### src/rtl/uart_receiver.sv
// UART receive path: 16x-oversampled start/data/stop deserializer feeding a first-word-fall-through byte FIFO.
// Define RX_PARITY_EN to add a parity bit (PARITY_ODD selects odd parity) and the sticky PARERR flag.
module uart_receiver #(
  parameter int DEPTH = 16,
  parameter int OSR   = 16
) (
  input  logic                       CLK,
  input  logic                       NRST,
  input  logic                       EN,
  input  logic [7:0]                 BAUD,
  input  logic                       RX,
  input  logic                       RD,
  input  logic                       CLR,
`ifdef RX_PARITY_EN
  input  logic                       PARITY_ODD,
  output logic                       PARERR,
`endif
  output logic [7:0]                 DATAOUT,
  output logic [$clog2(DEPTH+1)-1:0] COUNT,
  output logic                       RXEMPTY,
  output logic                       RXFULL,
  output logic                       OVERRUN,
  output logic                       FRAMEERR,
  output logic [2:0]                 state_dbg
);

  localparam int AW = $clog2(DEPTH);
  localparam int CW = $clog2(DEPTH+1);
  localparam logic [3:0] SMP_MID  = 4'(OSR/2 - 1);
  localparam logic [3:0] SMP_LAST = 4'(OSR - 1);

  typedef enum logic [2:0] {S_IDLE, S_START, S_DATA, S_PARITY, S_STOP} state_e;

  state_e          state_q, state_d;
  logic [1:0]      sync_q;
  logic            rx_s;
  logic            prev_q, prev_d;
  logic [7:0]      tick_cnt_q, tick_cnt_d;
  logic            tick;
  logic [3:0]      smp_q, smp_d;
  logic [2:0]      bit_q, bit_d;
  logic [7:0]      shift_q, shift_d;
  logic            push_req, frame_set;
  logic [7:0]      mem_q [DEPTH];
  logic [AW-1:0]   wr_ptr_q, wr_ptr_d, rd_ptr_q, rd_ptr_d;
  logic [CW-1:0]   count_q, count_d;
  logic            ovr_q, ovr_d, fe_q, fe_d;
  logic            full, do_pop, do_push, ovr_set;
`ifdef RX_PARITY_EN
  logic            par_bad_q, par_bad_d, pe_q, pe_d, par_set;
`endif

  assign rx_s = sync_q[1];

  always_comb begin
    tick       = 1'b0;
    tick_cnt_d = 8'd0;
    if (EN) begin
      if (tick_cnt_q == BAUD) tick = 1'b1;
      else                    tick_cnt_d = tick_cnt_q + 8'd1;
    end
  end

  always_comb begin
    state_d   = state_q;
    smp_d     = smp_q;
    bit_d     = bit_q;
    shift_d   = shift_q;
    prev_d    = prev_q;
    push_req  = 1'b0;
    frame_set = 1'b0;
`ifdef RX_PARITY_EN
    par_bad_d = par_bad_q;
    par_set   = 1'b0;
`endif
    if (!EN) begin
      state_d = S_IDLE;
      smp_d   = 4'd0;
      bit_d   = 3'd0;
    end else if (tick) begin
      prev_d = rx_s;
      smp_d  = smp_q + 4'd1;
      case (state_q)
        S_IDLE: begin
          smp_d = 4'd0;
          bit_d = 3'd0;
`ifdef RX_PARITY_EN
          par_bad_d = 1'b0;
`endif
          // Only a falling edge starts a frame, so a stuck-low line cannot retrigger.
          if (!rx_s && prev_q) state_d = S_START;
        end
        S_START: if (smp_q == SMP_MID) begin
          smp_d   = 4'd0;
          state_d = rx_s ? S_IDLE : S_DATA;
        end
        S_DATA: if (smp_q == SMP_LAST) begin
          shift_d = {rx_s, shift_q[7:1]};
          bit_d   = bit_q + 3'd1;
`ifdef RX_PARITY_EN
          if (bit_q == 3'd7) state_d = S_PARITY;
`else
          if (bit_q == 3'd7) state_d = S_STOP;
`endif
        end
`ifdef RX_PARITY_EN
        S_PARITY: if (smp_q == SMP_LAST) begin
          if (rx_s != (^shift_q ^ PARITY_ODD)) begin
            par_set   = 1'b1;
            par_bad_d = 1'b1;
          end
          state_d = S_STOP;
        end
`endif
        S_STOP: if (smp_q == SMP_LAST) begin
`ifdef RX_PARITY_EN
          if (rx_s) push_req = !par_bad_q;
`else
          if (rx_s) push_req = 1'b1;
`endif
          else      frame_set = 1'b1;
          state_d = S_IDLE;
        end
        default: state_d = S_IDLE;
      endcase
    end
  end

  // RD pops the head when non-empty; a same-cycle pop frees the slot for a push into a full FIFO.
  always_comb begin
    full     = (count_q == CW'(DEPTH));
    do_pop   = RD && (count_q != '0);
    do_push  = push_req && (!full || do_pop);
    ovr_set  = push_req && full && !do_pop;
    wr_ptr_d = do_push ? wr_ptr_q + AW'(1) : wr_ptr_q;
    rd_ptr_d = do_pop  ? rd_ptr_q + AW'(1) : rd_ptr_q;
    count_d  = count_q + CW'(do_push) - CW'(do_pop);
    ovr_d    = ovr_set   | (ovr_q & ~CLR);
    fe_d     = frame_set | (fe_q  & ~CLR);
`ifdef RX_PARITY_EN
    pe_d     = par_set   | (pe_q  & ~CLR);
`endif
  end

  always_ff @(posedge CLK or negedge NRST) begin
    if (!NRST) begin
      sync_q     <= 2'b11;
      prev_q     <= 1'b1;
      tick_cnt_q <= 8'd0;
      state_q    <= S_IDLE;
      smp_q      <= 4'd0;
      bit_q      <= 3'd0;
      shift_q    <= 8'd0;
      wr_ptr_q   <= '0;
      rd_ptr_q   <= '0;
      count_q    <= '0;
      ovr_q      <= 1'b0;
      fe_q       <= 1'b0;
`ifdef RX_PARITY_EN
      par_bad_q  <= 1'b0;
      pe_q       <= 1'b0;
`endif
    end else begin
      sync_q     <= {sync_q[0], RX};
      prev_q     <= prev_d;
      tick_cnt_q <= tick_cnt_d;
      state_q    <= state_d;
      smp_q      <= smp_d;
      bit_q      <= bit_d;
      shift_q    <= shift_d;
      wr_ptr_q   <= wr_ptr_d;
      rd_ptr_q   <= rd_ptr_d;
      count_q    <= count_d;
      ovr_q      <= ovr_d;
      fe_q       <= fe_d;
`ifdef RX_PARITY_EN
      par_bad_q  <= par_bad_d;
      pe_q       <= pe_d;
`endif
    end
  end

  always_ff @(posedge CLK) begin
    if (do_push) mem_q[wr_ptr_q] <= shift_q;
  end

  assign DATAOUT   = (count_q == '0) ? 8'h00 : mem_q[rd_ptr_q];
  assign COUNT     = count_q;
  assign RXEMPTY   = (count_q == '0);
  assign RXFULL    = full;
  assign OVERRUN   = ovr_q;
  assign FRAMEERR  = fe_q;
  assign state_dbg = state_q;
`ifdef RX_PARITY_EN
  assign PARERR    = pe_q;
`endif

endmodule

### config.mk
export PLATFORM = asap7
export DESIGN_NAME = uart_receiver
export DESIGN_NICKNAME = d
export VERILOG_FILES = /design/src/rtl/uart_receiver.sv
export SDC_FILE = /design/constraint.sdc
export NUM_CORES = 1
export LEC_CHECK = 0
export BUFFER_PORTS_ARGS = -buffer_cell BUFx2_ASAP7_75t_R
export CAP_MARGIN = 20
export CORE_MARGIN = 1.5
export CORE_UTILIZATION = 54
export CORNER = WC
export CTS_CLUSTER_SIZE = 28
export DETAILED_ROUTE_END_ITERATION = 10
export MAX_ROUTING_LAYER = M5
export PLACE_DENSITY_LB_ADDON = 0.25
export SETUP_SLACK_MARGIN = 15.0
export SLEW_MARGIN = 10
export SYNTH_ARGS = -nofsm -noshare
export SYNTH_HDL_FRONTEND = slang
export SYNTH_SLANG_ARGS = --single-unit
### constraint.sdc
# times in ps, capacitances in fF
create_clock -name CLK -period 650 [get_ports CLK]
set_clock_uncertainty 5 [all_clocks]
set_input_delay 130 -clock CLK [delete_from_list [all_inputs] [get_ports CLK]]
set_output_delay 130 -clock CLK [all_outputs]
set_load 1 [all_outputs]
==> results_dict.tcl, run 1 <==
set metrics [dict create \
    status "finished, violations left" \
    failing_checks "setup timing" \
    grt.m3_usage 0.183 \
    layoutNonFillerInstCount 1209 \
    yosys_most_used_dff "DFFHQNx1" \
    nets 1099 \
    track_usage 0.133 \
    worst-r2r-cell-count 10 \
    core_region_area_um2 234 \
    grt_first_pass_wirelength_mm 4.47 \
    timing_worst_setup_path_type "reg -> out" \
    yosysUniqueCellTypes 32 \
    postRouteWirelength_mm 2.93 \
    die_h_um 18.5 \
    die_w_um 18.5 \
    synth_warnings 1 \
    postSynthCellCount 983 \
    synthesized_area_fraction_occupied_by_and_or_nand_nor_cells 0.220 \
    end_kind "output port" \
    vias_per_cell 7.94 \
    fmax_mhz 1470 \
    path_max_fanout 22 \
    timing_worst_slew_pin_value_ps 211 \
    total_area_of_multi_input_combinational_cells_um2 65.3 \
    cts_num_sinks 172 \
    drv_slew 0 \
    drt_drc_violations_left 0 \
    yosysSeqAreaShare 0.416 \
    synthAdderAreaFrac 0.00157 \
    count_leader_synth "OA21x2" \
    via_count 9598 \
    m2_usage 0.271 \
    yosys.area.top_type_share 0.287 \
    sequential_cell_area_um2 54.0 \
    maximum_number_of_pins_on_one_net_before_global_route_repair 42 \
    final_worst_path_period_need_ps 679 \
    postSynth.asyncResetShare 0.256 \
    fraction_of_final_layout_cells_sized_beyond_drive_strength_1 0.361 \
    m4_usage 0.0301 \
    num_antenna_cells 0 \
    synth.largest_area_cell "DFFHQNx1" \
    yosys-top-cells-area "DFFHQNx1 29%, DFFASRHQNx1 13%, OA21x2 12%" \
    p_per_area_mw_per_mm2 5590 \
    cp.required_ps 515 \
    max-slew-margin-rel 0.341 \
    post_synthesis_register_bit_count 172 \
    routedWlPerCell_um 2.42 \
    synth-compound-area-share 0.257 \
    cellLeakagePower_nw 1770 \
    setup_violations 8 \
    hold_end "FRAMEERR$_DFF_PN0_" \
    number_of_cells_on_the_worst_hold_path 2 \
    hold_start "CLR" \
    path_clk_slew_ps 27 \
    grt_pass1_vias 8159 \
    final.period_utilization 1.05 \
    max_cap_violations 0 \
    grt_setup_unrepaired "yes" \
    layout_setup_ws_ps -29.3 \
    clock_tree.root_cell "BUFx4" \
    gp_routability_congestion 0.673 \
    synth_area_um2 130 \
    critical_path.reg2reg.endpoint "COUNT[4]$_DFF_PN0_" \
    area_growth_pct 11.4 \
    clock_path_buffers 2 \
    timing.final.hold_violations 0 \
    synth_comb_area_leader "compound AO/OA/AOI/OAI gates" \
    kind_of_path_behind_the_tightest_hold_check "in -> reg" \
    crit-reg2reg-launch "smp_q[2]$_DFFE_PN0P_" \
    drt_iter0_markers 297 \
    detailedPlacementHpwl_mm 1.97 \
    synth_xor_area_frac 0.0247 \
    worst-r2r-setup-slack_ps 34 \
    h_tree_lvls 4 \
    congestion_overflow_gr 0 \
    most_instantiated_cells_after_synthesis "148 x OA21x2, 128 x DFFHQNx1, 103 x INVx1" \
    arrival_ps 544 \
    die-area_um2 342 \
    postSynthAreaPerCell_um2 0.132 \
    cts_made_buffers 17 \
    io_buffer_count 33 \
    worst_setup_path_start_kind "flip-flop" \
    design.portCount 34 \
    placement_rows 56 \
    peak_supply_drop_mv 2.83 \
    clock_latency_ps 128 \
    start_util 0.556 \
    busiest_layer_in_global_routing "M2" \
    tritoncts "built" \
    final.fill_count 1229 \
    drt.antenna.violating_nets 0 \
    place_inst 1168 \
    final.hold.worst_slack_ps 11.7 \
    dr.pass1.iters 4 \
]
timing repair:
item                                    CTS  global route
hold buffers                              2             0
cloned                                    2             0
pin swaps                                 1             9
endpoints found under the setup margin    9             9
endpoints found under the hold margin     8             0
gates resized for setup                  13             2
setup buffers                             3             2
sequential cells by signal (all words and copies together), names as in the netlist, 3 cells and up:
name        cells
mem_q         128
shift_q         8
tick_cnt_q      8
COUNT           5
rd_ptr_q        4
smp_q           4
wr_ptr_q        4
bit_q           3
state_dbg       3
final cells by class:
cell class / count / share of cell area
clock inverters: 7 / 0.00504
clock buffers: 25 / 0.0364
flip-flops and latches: 172 / 0.373
repair buffers: 111 / 0.0664
tie cells: 44 / 0.0133
well taps: 112 / 0.0226
inverters: 104 / 0.0315
multi-input cells: 634 / 0.451
critical path, cell delays in order (launching register included):
cell and delay (ps):
DFFASRHQNx1 89, BUFx6f 42, BUFx16f 42, NAND2x1 17, OA211x2 58, OR3x1 51, AND3x1 32, OA21x2 38
BUFx2 31
logic make-up after synthesis:
kind of cell,Yosys count
other,1
AOI/OAI and AO/OA,304
buffers and inverters,176
and+or+nand+nor,309
adders and majority gates,1
xor gates and xnor gates,20
DFF,172
how the worst max path moves through the flow:
stage / from / to / slack [ps] / cells past startpoint
after detailed placement: BAUD[7] / COUNT[4]$_DFF_PN0_ / 4 / 11
after global placement: BAUD[7] / COUNT[4]$_DFF_PN0_ / 13 / 11
after global routing: rd_ptr_q[0]$_DFFE_PN0P_ / DATAOUT[6] / -39 / 8
after CTS: rd_ptr_q[0]$_DFFE_PN0P_ / DATAOUT[5] / -21 / 8
after floorplan: smp_q[2]$_DFFE_PN0P_ / COUNT[4]$_DFF_PN0_ / -79 / 11
final: rd_ptr_q[0]$_DFFE_PN0P_ / DATAOUT[6] / -29 / 8
cell usage in the layout (no fill, tap or decap), drive strengths merged, types with 27 or more instances in the layout:
cell type / count
NAND2: 90
OA21: 148
AOI21: 69
DFFHQN: 128
OR4: 52
DFFASRHQN: 44
BUF: 136
AND3: 27
INV: 111
OR3: 79
OA211: 65
TIEHI: 44
power breakdown:
| group | internal [W] | switching [W] |
|---|---|---|
| Sequential | 0.000247 | 0.00000892 |
| Combinational | 0.000164 | 0.000152 |
| Clock | 0.000138 | 0.0000971 |
per-stage QoR:
step                      setup slack [ps]  area, um2  total power [W]  setup TNS (ps)   util
after floorplan                      -78.6        132         0.000501           -78.6      -
after global placement                12.6        137         0.000561               0  0.588
after detailed placement              4.20        137         0.000562               0  0.588
after CTS                            -20.8        144         0.000806            -150  0.619
after global routing                 -39.0        145         0.000829            -294  0.620
final                                -29.3        145         0.000809            -188  0.620
layer usage:
layer,wire [um],part of all wire
M2,1150,0.39
M3,1330,0.45
M4,390,0.13
M5,64,0.022
M6,0,0
M7,0,0
(Power assumes the default switching activity.)
==> run 2: changes to the inputs <==
--- a/config.mk
+++ b/config.mk
@@ -5,6 +5,7 @@
 export SDC_FILE = /design/constraint.sdc
 export NUM_CORES = 1
 export LEC_CHECK = 0
+export ABC_AREA = 1
 export BUFFER_PORTS_ARGS = -buffer_cell BUFx2_ASAP7_75t_R
 export CAP_MARGIN = 20
 export CORE_MARGIN = 1.5
==> run 2 against run 1 <==
Compared with the run above:
- the run still ends with setup timing unresolved
- combinational power increased by 8.5%
- maximum frequency up 2.9%
- die area shrank 3.7%
- sequential power grew 3%
- final cell count fell by 6.1%
- global-route usage is 1.3 points lower
==> results_dict.tcl, run 2 <==
set metrics [dict create \
    placement_rows 55 \
    final.fill_count 1138 \
    die_h_um 18.2 \
    layoutNonFillerInstCount 1135 \
    routedWlPerCell_um 2.22 \
    count_leader_synth "AO21x1" \
    wl_m2_um 966 \
    maximum_number_of_pins_on_one_net_before_global_route_repair 28 \
    critical_path.reg2reg.endpoint "COUNT[4]$_DFF_PN0_" \
    grt_first_pass_wirelength_mm 3.85 \
    via_count 8291 \
    yosys-top-cells-area "DFFHQNx1 30%, DFFASRHQNx1 13%, AO21x1 12%" \
    synth_area_um2 124 \
    clock_latency_ps 126 \
    setup_total_negative_slack_ps -43.8 \
    tritoncts "built" \
    grt_pass1_vias 7404 \
    drt_iter0_markers 249 \
    final_cell_mix "171 x AO21x1, 128 x DFFHQNx1, 91 x NOR2x1, 84 x INVx1, 81 x OAI21x1" \
    status "finished, violations left" \
    grt_setup_unrepaired "yes" \
    final_worst_path_period_need_ps 660 \
    clock_path_buffers 2 \
    layout_commonest_cell "AO21x1" \
    postSynth.asyncResetShare 0.256 \
    postRouteWirelength_mm 2.52 \
    largest_register_ff_count 128 \
    hold_start "RX" \
    worst-r2r-setup-slack_ps 44 \
    detailroute.wirelength.m4_um 261 \
    number_of_cells_on_the_worst_hold_path 2 \
    cp.required_ps 515 \
    vias_per_cell 7.30 \
    dpl_cell_area_um2 129 \
    yosys.area.top_type_share 0.301 \
    max_flop_register "mem_q" \
    fraction_of_final_layout_cells_sized_beyond_drive_strength_1 0.221 \
    peak_supply_drop_mv 2.83 \
    worst-r2r-cell-count 13 \
    post_synthesis_register_bit_count 172 \
    nets 1027 \
    yosysUniqueCellTypes 36 \
    congestion_overflow_gr 0 \
    design.portCount 34 \
    core_region_area_um2 225 \
    p_per_area_mw_per_mm2 5980 \
    final.period_utilization 1.02 \
    largestRegisters "mem_q x128, shift_q x8, tick_cnt_q x8" \
    route.m3.wl_mm 1.27 \
    start_util 0.553 \
    timing.final.hold_violations 0 \
    num_antenna_cells 0 \
    cts_made_buffers 17 \
    setup_violations 8 \
    crit-reg2reg-launch "smp_q[1]$_DFFE_PN0P_" \
    yosys_most_used_dff "DFFHQNx1" \
    clock_tree.root_cell "BUFx4" \
    timing_worst_slew_pin_value_ps 227 \
    failing_checks "setup timing" \
    hold_end "sync_q[0]$_DFF_PN1_" \
    worst_setup_path_start_kind "flip-flop" \
    place_inst 1084 \
    io_buffer_count 33 \
    max_cap_violations 0 \
    cellLeakagePower_nw 1620 \
    yosysSeqAreaShare 0.435 \
    drt_drc_violations_left 0 \
    cts_num_sinks 172 \
    postSynthAreaPerCell_um2 0.134 \
    most_instantiated_cells_after_synthesis "171 x AO21x1, 128 x DFFHQNx1, 91 x NOR2x1" \
    path_clk_slew_ps 25 \
    p_total_w 0.000824 \
    arrival_ps 525 \
    layout.cell_area.non_filler_um2 138 \
    drv_slew 0 \
    track_usage 0.120 \
    path_max_fanout 10 \
    fmax_mhz 1510 \
    max-slew-margin-rel 0.291 \
    gp_routability_congestion 0.607 \
    kind_of_path_behind_the_tightest_hold_check "in -> reg" \
    dr.pass1.iters 4 \
    synth.largest_area_cell "DFFHQNx1" \
    layout_setup_ws_ps -10.3 \
    end_kind "output port" \
    detailedPlacementHpwl_mm 1.69 \
    area_growth_pct 10.9 \
    drt.antenna.violating_nets 0 \
    die-area_um2 330 \
    postSynthCellCount 928 \
    die_w_um 18.2 \
    synth_warnings 1 \
    timing_worst_setup_path_type "reg -> out" \
    h_tree_lvls 4 \
    final.hold.worst_slack_ps 24.4 \
]
[run 2: changes by cell type after synthesis, moves of 33 or more]
cell     delta
OA21x2    -142
AOI21x1    -58
OA211x2    -33
OR3x1      -36
NOR2x1     +72
AO21x1    +165
OAI21x1    +73
OR4x1      -52
NAND2x1    -33
[run 2: how the worst max path moves through the flow]
| stage | startpoint | endpoint | slack [ps] |
|---|---|---|---|
| floorplan | COUNT[1]$_DFF_PN0_ | COUNT[4]$_DFF_PN0_ | 30 |
| global placement | smp_q[0]$_DFFE_PN0P_ | COUNT[4]$_DFF_PN0_ | 30 |
| detailed placement | smp_q[0]$_DFFE_PN0P_ | COUNT[4]$_DFF_PN0_ | 22 |
| CTS | rd_ptr_q[0]$_DFFE_PN0P_ | DATAOUT[1] | -3 |
| global route | rd_ptr_q[0]$_DFFE_PN0P_ | DATAOUT[1] | -24 |
| finish | rd_ptr_q[0]$_DFFE_PN0P_ | DATAOUT[1] | -10 |
[run 2: area by class of cell]
class / instances / area (um2) / area share
multi-input combinational: 599 / 60.8 / 0.441
sequential: 172 / 54.0 / 0.392
timing repair buffer: 85 / 8.02 / 0.0582
clock buffer: 25 / 4.80 / 0.0348
inverter: 93 / 4.23 / 0.0307
tap: 110 / 3.21 / 0.0233
tie: 44 / 1.92 / 0.0140
clock inverter: 7 / 0.787 / 0.00572
[run 2: cells by family after synthesis]
group,after synthesis,synth area share
XOR/XNOR,24,0.0310
buffers and inverters,156,0.0753
AND/OR/NAND/NOR,247,0.187
adder cells (fa/ha/maj),1,0.00164
other,1,0.000352
flip-flops,172,0.435
AO/OA/AOI/OAI,327,0.270
[run 2: critical path, cell delays in order, from the launching register on]
cell         delay (ps)
DFFASRHQNx1         101
BUFx6f               47
BUFx12f              35
OR3x1                43
OA211x2              54
AO221x1              56
AOI21x1              25
BUFx3                35
[run 2: metrics by stage]
stage          setup slack, ps  utilization
6_report                 -10.3        0.613
5_1_grt                  -24.5        0.613
4_1_cts                  -2.85        0.607
3_5_place_dp              21.9        0.575
3_3_place_gp              30.0        0.575
2_1_floorplan             29.9            -
[run 2: report_power, final]
part           internal (W)  leakage, nW  total (W)  switching, W
Combinational      0.000187         1010   0.000344      0.000156
Sequential         0.000251          503   0.000265     0.0000135
Clock              0.000123          107   0.000215     0.0000921
Total              0.000561         1620   0.000824      0.000262
[run 2: layer usage]
metal,part of all wire,GRT usage,up-vias
M7,0,-,-
M6,0,-,0
M5,0.0091,0.0139,0
M4,0.10,0.0224,25
M3,0.50,0.191,473
M2,0.38,0.219,4567
M1,-,-,3226
[run 2: timing repair]
item	in CTS	in global routing
setup endpoints to repair	9	9
hold buffers	1	0
resized for setup	26	17
pin swaps	1	11
setup buffers	7	6
hold endpoints to repair	1	0
gates cloned	1	4
